[config.mk]
export PLATFORM = asap7
export DESIGN_NAME = mem_arbiter
export DESIGN_NICKNAME = d
export VERILOG_FILES = /design/src/rtl/mem_arbiter.sv
export SDC_FILE = /design/constraint.sdc
export NUM_CORES = 1
export LEC_CHECK = 0
export ABC_AREA = 1
export BUFFER_PORTS_ARGS = -buffer_cell BUFx4_ASAP7_75t_R
export CAP_MARGIN = 25
export CORE_ASPECT_RATIO = 1.1
export CORE_MARGIN = 0.5
export CORE_UTILIZATION = 45
export CORNER = BC
export DETAILED_ROUTE_END_ITERATION = 12
export GPL_TIMING_DRIVEN = 0
export PLACE_DENSITY = 0.7
export SYNTH_ARGS = -nofsm -noshare
export SYNTH_HDL_FRONTEND = slang
export SYNTH_SLANG_ARGS = --single-unit
[constraint.sdc]
# times in ps, capacitances in fF
create_clock -name Clk -period 260 [get_ports Clk]
set_clock_uncertainty 5 [all_clocks]
set_input_delay 0 -clock Clk [delete_from_list [all_inputs] [get_ports Clk]]
set_output_delay 0 -clock Clk [all_outputs]
set_load 1 [all_outputs]
[src/rtl/mem_arbiter.sv]
// Round-robin arbiter giving the fetch and load/store ports shared access to the
// single-ported Memory; one transaction every three clocks, with console input acknowledge.
module mem_arbiter #(
  parameter int DATA_W = 16,
  parameter int ADDR_W = 16,
  parameter logic [ADDR_W-1:0] IN_ADDR = 16'h0100
) (
  input  logic              Clk,
  input  logic              Rst,
  input  logic              KernelMode,
  input  logic              IfReq,
  input  logic [ADDR_W-1:0] IfAddr,
  output logic              IfGnt,
  output logic              IfValid,
  output logic [DATA_W-1:0] IfData,
  output logic              IfFault,
  input  logic              DReq,
  input  logic [ADDR_W-1:0] DAddr,
  input  logic              DWrite,
  input  logic [DATA_W-1:0] DWData,
  output logic              DGnt,
  output logic              DValid,
  output logic [DATA_W-1:0] DRData,
  output logic              DFault,
  output logic [ADDR_W-1:0] MemAddr,
  output logic [DATA_W-1:0] MemWriteData,
  output logic              MemWriteFlag,
  output logic              MemKernelFlag,
  output logic              MemInputRst,
  input  logic [DATA_W-1:0] MemReadData,
  input  logic              MemAccInv,
  input  logic              MemInputRecv
);

  typedef enum logic [1:0] {IDLE, ISSUE, CAPTURE} state_t;

  state_t state;
  logic   lastGntD;
  logic   winD;
  logic   latWrite;
  logic   pickD;

  // On a tie the port that did not win last time gets the memory.
  assign pickD = DReq & (~IfReq | ~lastGntD);

  always_ff @(posedge Clk or posedge Rst) begin
    if (Rst) begin
      state         <= IDLE;
      lastGntD      <= 1'b1;
      winD          <= 1'b0;
      latWrite      <= 1'b0;
      IfGnt         <= 1'b0;
      IfValid       <= 1'b0;
      IfData        <= '0;
      IfFault       <= 1'b0;
      DGnt          <= 1'b0;
      DValid        <= 1'b0;
      DRData        <= '0;
      DFault        <= 1'b0;
      MemAddr       <= '0;
      MemWriteData  <= '0;
      MemWriteFlag  <= 1'b0;
      MemKernelFlag <= 1'b0;
      MemInputRst   <= 1'b0;
    end else begin
      IfGnt        <= 1'b0;
      DGnt         <= 1'b0;
      IfValid      <= 1'b0;
      DValid       <= 1'b0;
      MemInputRst  <= 1'b0;
      MemWriteFlag <= 1'b0;
      case (state)
        IDLE: begin
          if (IfReq || DReq) begin
            winD          <= pickD;
            lastGntD      <= pickD;
            IfGnt         <= ~pickD;
            DGnt          <= pickD;
            MemAddr       <= pickD ? DAddr : IfAddr;
            MemWriteData  <= pickD ? DWData : MemWriteData;
            latWrite      <= pickD & DWrite;
            MemWriteFlag  <= pickD & DWrite;
            MemKernelFlag <= KernelMode;
            state         <= ISSUE;
          end
        end
        ISSUE: state <= CAPTURE;
        CAPTURE: begin
          state <= IDLE;
          // Memory answers one cycle after the address, so capture happens here.
          if (winD) begin
            DValid      <= 1'b1;
            DRData      <= MemReadData;
            DFault      <= MemAccInv;
            MemInputRst <= ~latWrite & (MemAddr == IN_ADDR) & MemInputRecv & ~MemAccInv;
          end else begin
            IfValid <= 1'b1;
            IfData  <= MemReadData;
            IfFault <= MemAccInv;
          end
        end
        default: state <= IDLE;
      endcase
    end
  end

endmodule
==> results of run 1 <==
-- sequential cells by signal, summed over array words and instances (netlist names), 2 cells and up --
register	cells
DRData	16
IfData	16
MemAddr	16
MemWriteData	16
state	2
-- cell families after synthesis --
kind of cell	count (synthesis)	synth area share, %
compound gates	103	19.4
buf+inv	167	13.6
flops	78	50.0
other cells	1	0.0740
simple gates	112	16.9
-- placed cells by master, fill, tap and decap left out --
cell type	count
BUFx2	257
DFFASRHQNx1	78
INVx4	2
INVx3	1
BUFx4f	1
AOI21x1	16
AO21x1	18
BUFx3	8
OR2x2	2
NAND2x1	63
TIEHIx1	78
BUFx16f	1
NOR2x1	42
BUFx4	152
AND3x1	1
BUFx8	2
NOR2x2	1
NAND2x2	1
BUFx12	2
AND2x2	1
INVx1	146
INVx2	1
OAI21x1	69
INVx5	1
NOR3x1	1
-- critical path, cell delays in order (launching register included) --
cell         delay, ps
DFFASRHQNx1         56
NAND2x2             31
NOR2x2              27
INVx3               19
BUFx4f              24
NAND2x1              9
NAND2x1             10
BUFx2               13
-- area by class of cell --
| class | count | area share, % |
|---|---|---|
| tie cells | 78 | 3.41 |
| well taps | 88 | 2.57 |
| flip-flops and latches | 78 | 29.6 |
| repair buffers | 391 | 32.9 |
| clock buffers | 13 | 1.73 |
| clock inverters | 3 | 0.277 |
| plain buffers | 19 | 1.55 |
| multi-input cells | 215 | 21.5 |
| inverters | 148 | 6.52 |
-- path summary, 6_finish.rpt --
kind                                 startpoint  cells after the start                           end  slack, ps
setup / recovery           state[0]$_DFFE_PP0P_                      7       MemAddr[13]$_DFFE_PP0P_         46
hold / removal                              Rst                      4  MemWriteData[15]$_DFFE_PP0P_        0.6
setup reg to reg           state[0]$_DFFE_PP0P_                      7       MemAddr[13]$_DFFE_PP0P_         46
hold reg to reg                winD$_DFFE_PP0P_                      1              winD$_DFFE_PP0P_         38
max in group asynchronous                   Rst                      5          lastGntD$_DFFE_PP1P_        173
min in group Clk                     KernelMode                      5     MemKernelFlag$_DFFE_PP0P_          2
-- per-stage QoR --
| step | power [W] | area [um2] | worst slack, ps |
|---|---|---|---|
| floorplan | 0.00163 | 62.5 | 50.0 |
| global placement | 0.00208 | 79.7 | -16.2 |
| detailed placement | 0.00209 | 80.0 | 61.1 |
| CTS | 0.00259 | 93.7 | 58.0 |
| global route | 0.00279 | 100 | 40.1 |
| finish | 0.00270 | 100 | 46.3 |
-- layer usage --
metal	global-route usage [%]	wire, um
M2	22.3	464
M3	23.2	744
M4	3.90	144
M5	3.28	48
M6	0	0
M7	0	0
-- where the power goes --
group | total [W] | switching [W] | leakage, nW | internal [W]
Sequential | 0.000830 | 0.000113 | 8.77 | 0.000717
Combinational | 0.00152 | 0.000713 | 38.2 | 0.000810
Clock | 0.000343 | 0.000166 | 1.66 | 0.000177
Total | 0.00270 | 0.000992 | 48.7 | 0.00170
==> impl_metrics.yaml, run 1 <==
timing:
  layout_min_cycle_time_ps: 214
  setup_tns_ps: 0
  finalHoldViolations: 0
  rsz0062_at_grt: "no"
  relSlewSlack_pct: 59.1
  hold_slack_ps: 0.556
  finalMaxSlewViolations: 0
  worstMarginPinSlew_ps: 131
  fmax_mhz: 4680
  setup_viol: 0
  finalCritPeriodShare_pct: 82.2
critical_path:
  endpoint_kind: "flop"
  critPathRequiredTime_ps: 289
  cp-start-kind: "flop"
  cp.arrival_ps: 242
  crit_type: "flop to flop"
  crit_fanout: 10
power_and_ir_drop:
  p_leak_nw: 48.7
  cellPowerDensity_nw_per_um2: 27000
  ir_worst_vdd_uv: 12700
drt:
  viasPerCell: 5.26
  wl_um: 1400
  drtIter0Drc: 61
  vias: 5430
  ant_nets: 0
  wire_per_inst_um: 1.36
  drcViolationCount: 0
  dr.pass1.iters: 2
clock_network:
  path_clk_slew_ps: 19
  numCtsBuffers: 9
  cts_resized: 0
  cts_tree: "done"
  cts_setup_buffers: 0
  clockRootBuffer: "BUFx4"
  htreeDepth: 3
  clockBufferDepth: 2
  postCtsHoldBufs: 160
  insertion_delay_ps: 47
  cts_sinks: 78
yosys:
  ys_async_sr_fraction_pct: 100
  ys_seq_area_share_pct: 50.0
  synthTopCellsByCount: "INVx1 (147), DFFASRHQNx1 (78), OAI21x1 (69)"
  yosysWarnings: 1
  ys.flop_type: "DFFASRHQNx1"
  synth_cell_type_count: 18
  synth.most_common_cell: "INVx1"
  synth_area_leaders: "DFFASRHQNx1 (50%), OAI21x1 (14%), INVx1 (11%)"
  synth-seq-cells: 78
  yosysTopAreaCell: "DFFASRHQNx1"
  synth_top_area_share_pct: 50.0
  syn_avg_cell_area_um2: 0.128
  syn-cell-area_um2: 59.1
  synthCells: 461
layout:
  fin_cells: 1033
  n_fill_cell: 637
  diodes: 0
  regArea_um2: 29.6
  utilization_pct: 77.6
  area_growth_pct: 69.1
  nNetsFinal: 1012
  drive_above_1_share_pct: 45.8
  multi_input_area_um2: 21.5
floorplanning:
  die-area_um2: 155
  coreArea_um2: 129
  start_util_pct: 45.9
  dieHeight_um: 13.0
  rows: 44
  dieWidth_um: 11.9
  io_pins: 145
global_route:
  gr-total-overflow: 0
  grt_start_max_net_pins: 42
  grt_pass1_wl_um: 2140
  grt_usage_pct: 10.8
  grt_pass1_vias: 5044
status:
  outcome: "complete, no violations"
run:
  cap_violations: 0
place:
  hpwl_um: 896
  io_buffers: 143
  place_congestion: 0.525
  place_inst: 770
worst_hold_path:
  min_path_type: "input pin to asynchronous set/reset pin"
Note: power is estimated with default switching activity, not from simulation.
==> inputs of run 2 (changes only) <==
--- a/config.mk
+++ b/config.mk
@@ -5,7 +5,7 @@
 export SDC_FILE = /design/constraint.sdc
 export NUM_CORES = 1
 export LEC_CHECK = 0
-export ABC_AREA = 1
+export ABC_AREA = 0
 export BUFFER_PORTS_ARGS = -buffer_cell BUFx4_ASAP7_75t_R
 export CAP_MARGIN = 25
 export CORE_ASPECT_RATIO = 1.1
@@ -14,7 +14,7 @@
 export CORNER = BC
 export DETAILED_ROUTE_END_ITERATION = 12
 export GPL_TIMING_DRIVEN = 0
-export PLACE_DENSITY = 0.7
+export PLACE_DENSITY = 0.75
 export SYNTH_ARGS = -nofsm -noshare
 export SYNTH_HDL_FRONTEND = slang
 export SYNTH_SLANG_ARGS = --single-unit
==> constraint.sdc (replaced) <==
# times in ps, capacitances in fF
create_clock -name Clk -period 180 [get_ports Clk]
set_clock_uncertainty 5 [all_clocks]
set_input_delay 0 -clock Clk [delete_from_list [all_inputs] [get_ports Clk]]
set_output_delay 0 -clock Clk [all_outputs]
set_load 1 [all_outputs]
==> run 2 against run 1 <==
Against the previous run: utilization increased by 2.4 points; register-to-register slack lost 44 ps; wire length decreased by 4.5%; area after synthesis decreased by 17%; final area is 15% lower; hold slack better by 1.0 ps; combinational power grew 19%; clock power grew 36%; global-route usage increased by 0.65 points; non-clock buffer count fell by 68; setup slack worse by 44 ps; largest cell class unchanged; largest power group unchanged.
==> impl_metrics.yaml, run 2 <==
yosys:
  synth_comb_area_leader: "compound AO/OA/AOI/OAI gates"
  ys_async_sr_fraction_pct: 100
  synth_top_area_share_pct: 60.2
  synth-xor-area-share_pct: 0
  synthCells: 314
  synth_cell_type_count: 20
  synthSimpleGateAreaFrac_pct: 11.4
  syn_avg_cell_area_um2: 0.157
  yosysWarnings: 1
  synth_fa_ha_area_share_pct: 0
  synth_compound_area_share_pct: 17.7
  yosysTopAreaCell: "DFFASRHQNx1"
  synthTopCellsByCount: "INVx1 (82), DFFASRHQNx1 (78), OA21x2 (51)"
  ys_seq_area_share_pct: 60.2
  synth-seq-cells: 78
  ys.flop_type: "DFFASRHQNx1"
  synth_area_leaders: "DFFASRHQNx1 (60%), OA21x2 (11%), OR2x2 (8.7%)"
  syn-cell-area_um2: 49.1
  synth.most_common_cell: "INVx1"
clock_network:
  clockBufferDepth: 2
  path_clk_slew_ps: 18
  cts_tree: "done"
  cts_resized: 0
  cts_sinks: 78
  clockRootBuffer: "BUFx4"
  numCtsBuffers: 9
  insertion_delay_ps: 47
  htreeDepth: 3
place:
  dpl_cell_area_um2: 70.2
  hpwl_um: 802
  place_inst: 617
  io_buffers: 144
  place_congestion: 0.544
drt:
  viasPerCell: 5.68
  drtIter0Drc: 88
  wire_per_inst_um: 1.64
  wl_um: 1340
  drcViolationCount: 0
  ant_nets: 0
  dr.pass1.iters: 4
  vias: 4626
power_and_ir_drop:
  ir_worst_vdd_uv: 16100
  cellPowerDensity_nw_per_um2: 41200
  p_leak_nw: 46.0
timing:
  rsz0062_at_grt: "yes"
  relSlewSlack_pct: 73.9
  fmax_mhz: 5640
  finalHoldViolations: 0
  layout_min_cycle_time_ps: 177
  finalMaxSlewViolations: 0
  setup_viol: 0
  finalCritPeriodShare_pct: 98.6
  worstMarginPinSlew_ps: 83.7
  setup_tns_ps: 0
layout:
  final_cell_mix: "BUFx2 (184), BUFx4 (153), INVx1 (81)"
  fin_cells: 814
  area_growth_pct: 73.6
  n_fill_cell: 466
  final_common_cell: "BUFx2"
  nNetsFinal: 802
  final_area_um2: 85.3
  diodes: 0
  drive_above_1_share_pct: 65.7
floorplanning:
  dieWidth_um: 11.0
  io_pins: 145
  rows: 40
  coreArea_um2: 107
  die-area_um2: 131
  start_util_pct: 46.1
  dieHeight_um: 12.0
global_route:
  grt_start_max_net_pins: 29
  grt_pass1_wl_um: 1930
  gr-total-overflow: 0
  grt_pass1_vias: 4385
  grt-busiest-layer: "M3"
  grt_use_m4_pct: 4.08
  grt_use_m2_pct: 22.6
  grt.m3_usage_pct: 24.9
  grt_usage_pct: 11.5
worst_hold_path:
  min_path_type: "input pin to flop"
status:
  outcome: "complete, no violations"
run:
  cap_violations: 0
critical_path:
  cp.arrival_ps: 206
  endpoint_kind: "flop"
  critPathRequiredTime_ps: 208
  crit_fanout: 6
  cp-start-kind: "flop"
  crit_type: "flop to flop"
-- run 2: cell families after synthesis --
kind of cell           Yosys count
buffers and inverters           99
DFF                             78
AOI/OAI and AO/OA               73
and+or+nand+nor                 63
other                            1
-- run 2: stage by stage --
stage          total power, W  hold WS (ps)  utilization (%)  setup slack [ps]
2_1_floorplan         0.00223         -1.80                -              12.1
3_5_place_dp          0.00292          16.6             65.8              1.35
5_1_grt               0.00362         0.230             80.0             -1.85
4_1_cts               0.00345         -30.1             76.3             0.355
6_report              0.00352          1.56             80.0              2.60
3_3_place_gp          0.00289          16.4             65.2              2.54
-- run 2: final timing paths --
path	slack, ps	to	cells after the start	from
worst min-delay path	2	IfData[0]$_DFFE_PP0P_	5	MemReadData[0]
worst max register to register	3	MemWriteData[13]$_DFFE_PP0P_	6	state[1]$_DFFE_PP0P_
worst max-delay path	3	MemWriteData[13]$_DFFE_PP0P_	6	state[1]$_DFFE_PP0P_
worst min register to register	44	DFault$_DFFE_PP0P_	2	DFault$_DFFE_PP0P_
max in group asynchronous	119	MemAddr[5]$_DFFE_PP0P_	6	Rst
min in group asynchronous	10	DRData[13]$_DFFE_PP0P_	6	Rst
-- run 2: routing by layer --
metal	routed length [um]	up-vias
M5	81	0
M7	0	-
M3	711	361
M2	415	2426
M6	0	0
M4	130	103
M1	-	1736
-- run 2: final cells by class --
| type | count | area (um2) | share of cell area, % |
|---|---|---|---|
| inverter | 85 | 3.82 | 4.48 |
| timing repair buffer | 328 | 28.6 | 33.6 |
| tie | 78 | 3.41 | 4.00 |
| tap | 80 | 2.33 | 2.73 |
| sequential | 78 | 29.6 | 34.6 |
| clock buffer | 13 | 1.69 | 1.98 |
| multi-input combinational | 136 | 14.3 | 16.8 |
| clock inverter | 2 | 0.146 | 0.171 |
| buffer | 14 | 1.41 | 1.66 |
-- run 2: critical path, cell delays in order, from the launching register on --
cell and delay, ps:
DFFASRHQNx1 53, NAND2x1 20, AO211x2 24, BUFx3 18
OR2x2 15, BUFx2 12, OA21x2 15
-- run 2: where the power goes --
part           internal (W)  switching, W
logic               0.00112      0.000686
registers           0.00112      0.000121
clock network      0.000244      0.000221
-- run 2: what timing repair did --
action,CTS,global route
pin swaps,1,1
setup buffers,1,1
endpoints found under the hold margin,94,20
hold buffers,127,53
cloned,0,0
endpoints found under the setup margin,19,21
==> inputs of run 3 (changes only) <==
--- a/config.mk
+++ b/config.mk
@@ -8,7 +8,7 @@
 export ABC_AREA = 0
 export BUFFER_PORTS_ARGS = -buffer_cell BUFx4_ASAP7_75t_R
 export CAP_MARGIN = 25
-export CORE_ASPECT_RATIO = 1.1
+export CORE_ASPECT_RATIO = 0.5
 export CORE_MARGIN = 0.5
 export CORE_UTILIZATION = 45
 export CORNER = BC
==> run 3 against run 2 <==
Against the previous run: total power fell by 1.4%; clock power fell by 11%; sequential share of layout area rose by 0.27 points; sequential cell count did not move; setup slack barely moved; sequential power barely moved; largest cell class unchanged; largest power group unchanged; highest routed layer unchanged.
==> impl_metrics.yaml, run 3 (synthesis gave the netlist of run 2 again) <==
status:
  outcome: "complete, no violations"
clock_network:
  path_clk_slew_ps: 18
  numCtsBuffers: 9
  htreeDepth: 3
  clockBufferDepth: 2
  cts_tree: "done"
  insertion_delay_ps: 46
  cts_sinks: 78
  clockRootBuffer: "BUFx4"
place:
  post-place-ws_ps: 0.766
  io_buffers: 144
  hpwl_um: 759
  place_congestion: 0.565
drt:
  routed-wl-m3_um: 676
  vias: 4647
  highest_layer: "M5"
  drtIter0Drc: 49
  wl_m2_um: 424
  ant_nets: 0
  dr.pass1.iters: 3
  wl_um: 1300
  drcViolationCount: 0
  viasPerCell: 5.86
  wire_per_inst_um: 1.64
  wl_m4_um: 123
layout:
  final_cell_mix: "BUFx2 (189), BUFx4 (153), INVx1 (81)"
  final_common_cell: "BUFx2"
  utilization_pct: 79.1
  nNetsFinal: 806
  diodes: 0
  drive_above_1_share_pct: 65.9
  area_growth_pct: 72.3
power_and_ir_drop:
  power_w: 0.00347
  cellPowerDensity_nw_per_um2: 41000
  ir_worst_vdd_uv: 11600
  p_leak_nw: 45.9
timing:
  setup_viol: 0
  finalHoldViolations: 0
  layout_min_cycle_time_ps: 177
  finalMaxSlewViolations: 0
  worstMarginPinSlew_ps: 76.5
  finalCritPeriodShare_pct: 98.6
  fmax_mhz: 5640
  setup_tns_ps: 0
  setup_ws_ps: 2.57
  relSlewSlack_pct: 76.1
global_route:
  gr-total-overflow: 0
  grt_usage_pct: 10.8
  grt_start_max_net_pins: 29
  grt_pass1_vias: 4112
  grt_pass1_wl_um: 1800
critical_path:
  endpoint_kind: "flop"
  cp-start-kind: "flop"
  critPathRequiredTime_ps: 218
  r2r_cells: 5
  crit_fanout: 10
  cp.arrival_ps: 215
  crit_type: "flop to flop"
floorplanning:
  dieWidth_um: 15.8
  io_pins: 145
  coreArea_um2: 107
  die-area_um2: 132
  rows: 27
  start_util_pct: 45.9
  dieHeight_um: 8.39
worst_hold_path:
  min_path_type: "input pin to flop"
  hold_path_depth: 5
run:
  cap_violations: 0
==> run 3: report_power, final <==
| part | internal [W] | leakage [nW] | switching, W |
|---|---|---|---|
| combinational | 0.00113 | 35.4 | 0.000682 |
| sequential | 0.00112 | 9.28 | 0.000127 |
| clock | 0.000192 | 1.22 | 0.000222 |
| total | 0.00244 | 45.9 | 0.00103 |
==> run 3: cell type report <==
| class | count | area, um2 |
|---|---|---|
| clock buffers | 13 | 1.41 |
| flip-flops and latches | 78 | 29.6 |
| plain buffers | 12 | 1.25 |
| clock inverters | 3 | 0.219 |
| multi-input cells | 136 | 14.3 |
| well taps | 54 | 1.57 |
| repair buffers | 334 | 29.1 |
| inverters | 85 | 3.82 |
| fillers | 460 | 22.4 |
| tie cells | 78 | 3.41 |
==> run 3: stage by stage <==
| step | hold WS (ps) | std cells | area (um2) |
|---|---|---|---|
| 2_1_floorplan | -1.80 | 391 | 52.5 |
| 3_3_place_gp | 16.1 | 589 | 68.8 |
| 3_5_place_dp | 16.2 | 591 | 69.4 |
| 4_1_cts | -30.6 | 735 | 80.5 |
| 5_1_grt | 0.219 | 793 | 84.7 |
| 6_report | 1.74 | 793 | 84.7 |
==> run 3: path summary, 6_finish.rpt <==
kind / slack (ps) / end / start
max in group asynchronous: 123 / DRData[9]$_DFFE_PP0P_ / Rst
worst min register to register: 43 / IfFault$_DFFE_PP0P_ / IfFault$_DFFE_PP0P_
worst max register to register: 3 / MemAddr[1]$_DFFE_PP0P_ / state[1]$_DFFE_PP0P_
min in group asynchronous: 3 / MemWriteData[5]$_DFFE_PP0P_ / Rst
worst max-delay path: 3 / MemAddr[1]$_DFFE_PP0P_ / state[1]$_DFFE_PP0P_
worst min-delay path: 2 / DRData[2]$_DFFE_PP0P_ / MemReadData[2]
==> run 3: per-layer routing <==
layer  GRT usage [%]  up-vias
M7                 0        -
M6                 0        0
M5              3.73        0
M4              4.12      124
M3              22.6      357
M2              22.4     2421
M1                 -     1745
==> run 3: timing repair <==
| action | in CTS | in global routing |
|---|---|---|
| gates resized for setup | 1 | 0 |
| setup endpoints to repair | 30 | 11 |
| pin swaps | 1 | 0 |
| endpoints found under the hold margin | 93 | 25 |
| hold buffers | 125 | 60 |
| setup buffers | 3 | 0 |
==> run 3: critical path, cell delays in order (launching register included) <==
cell,delay [ps]
DFFASRHQNx1,54
NAND2x1,19
AO211x2,25
INVx3,12
BUFx3,23
AO222x2,32
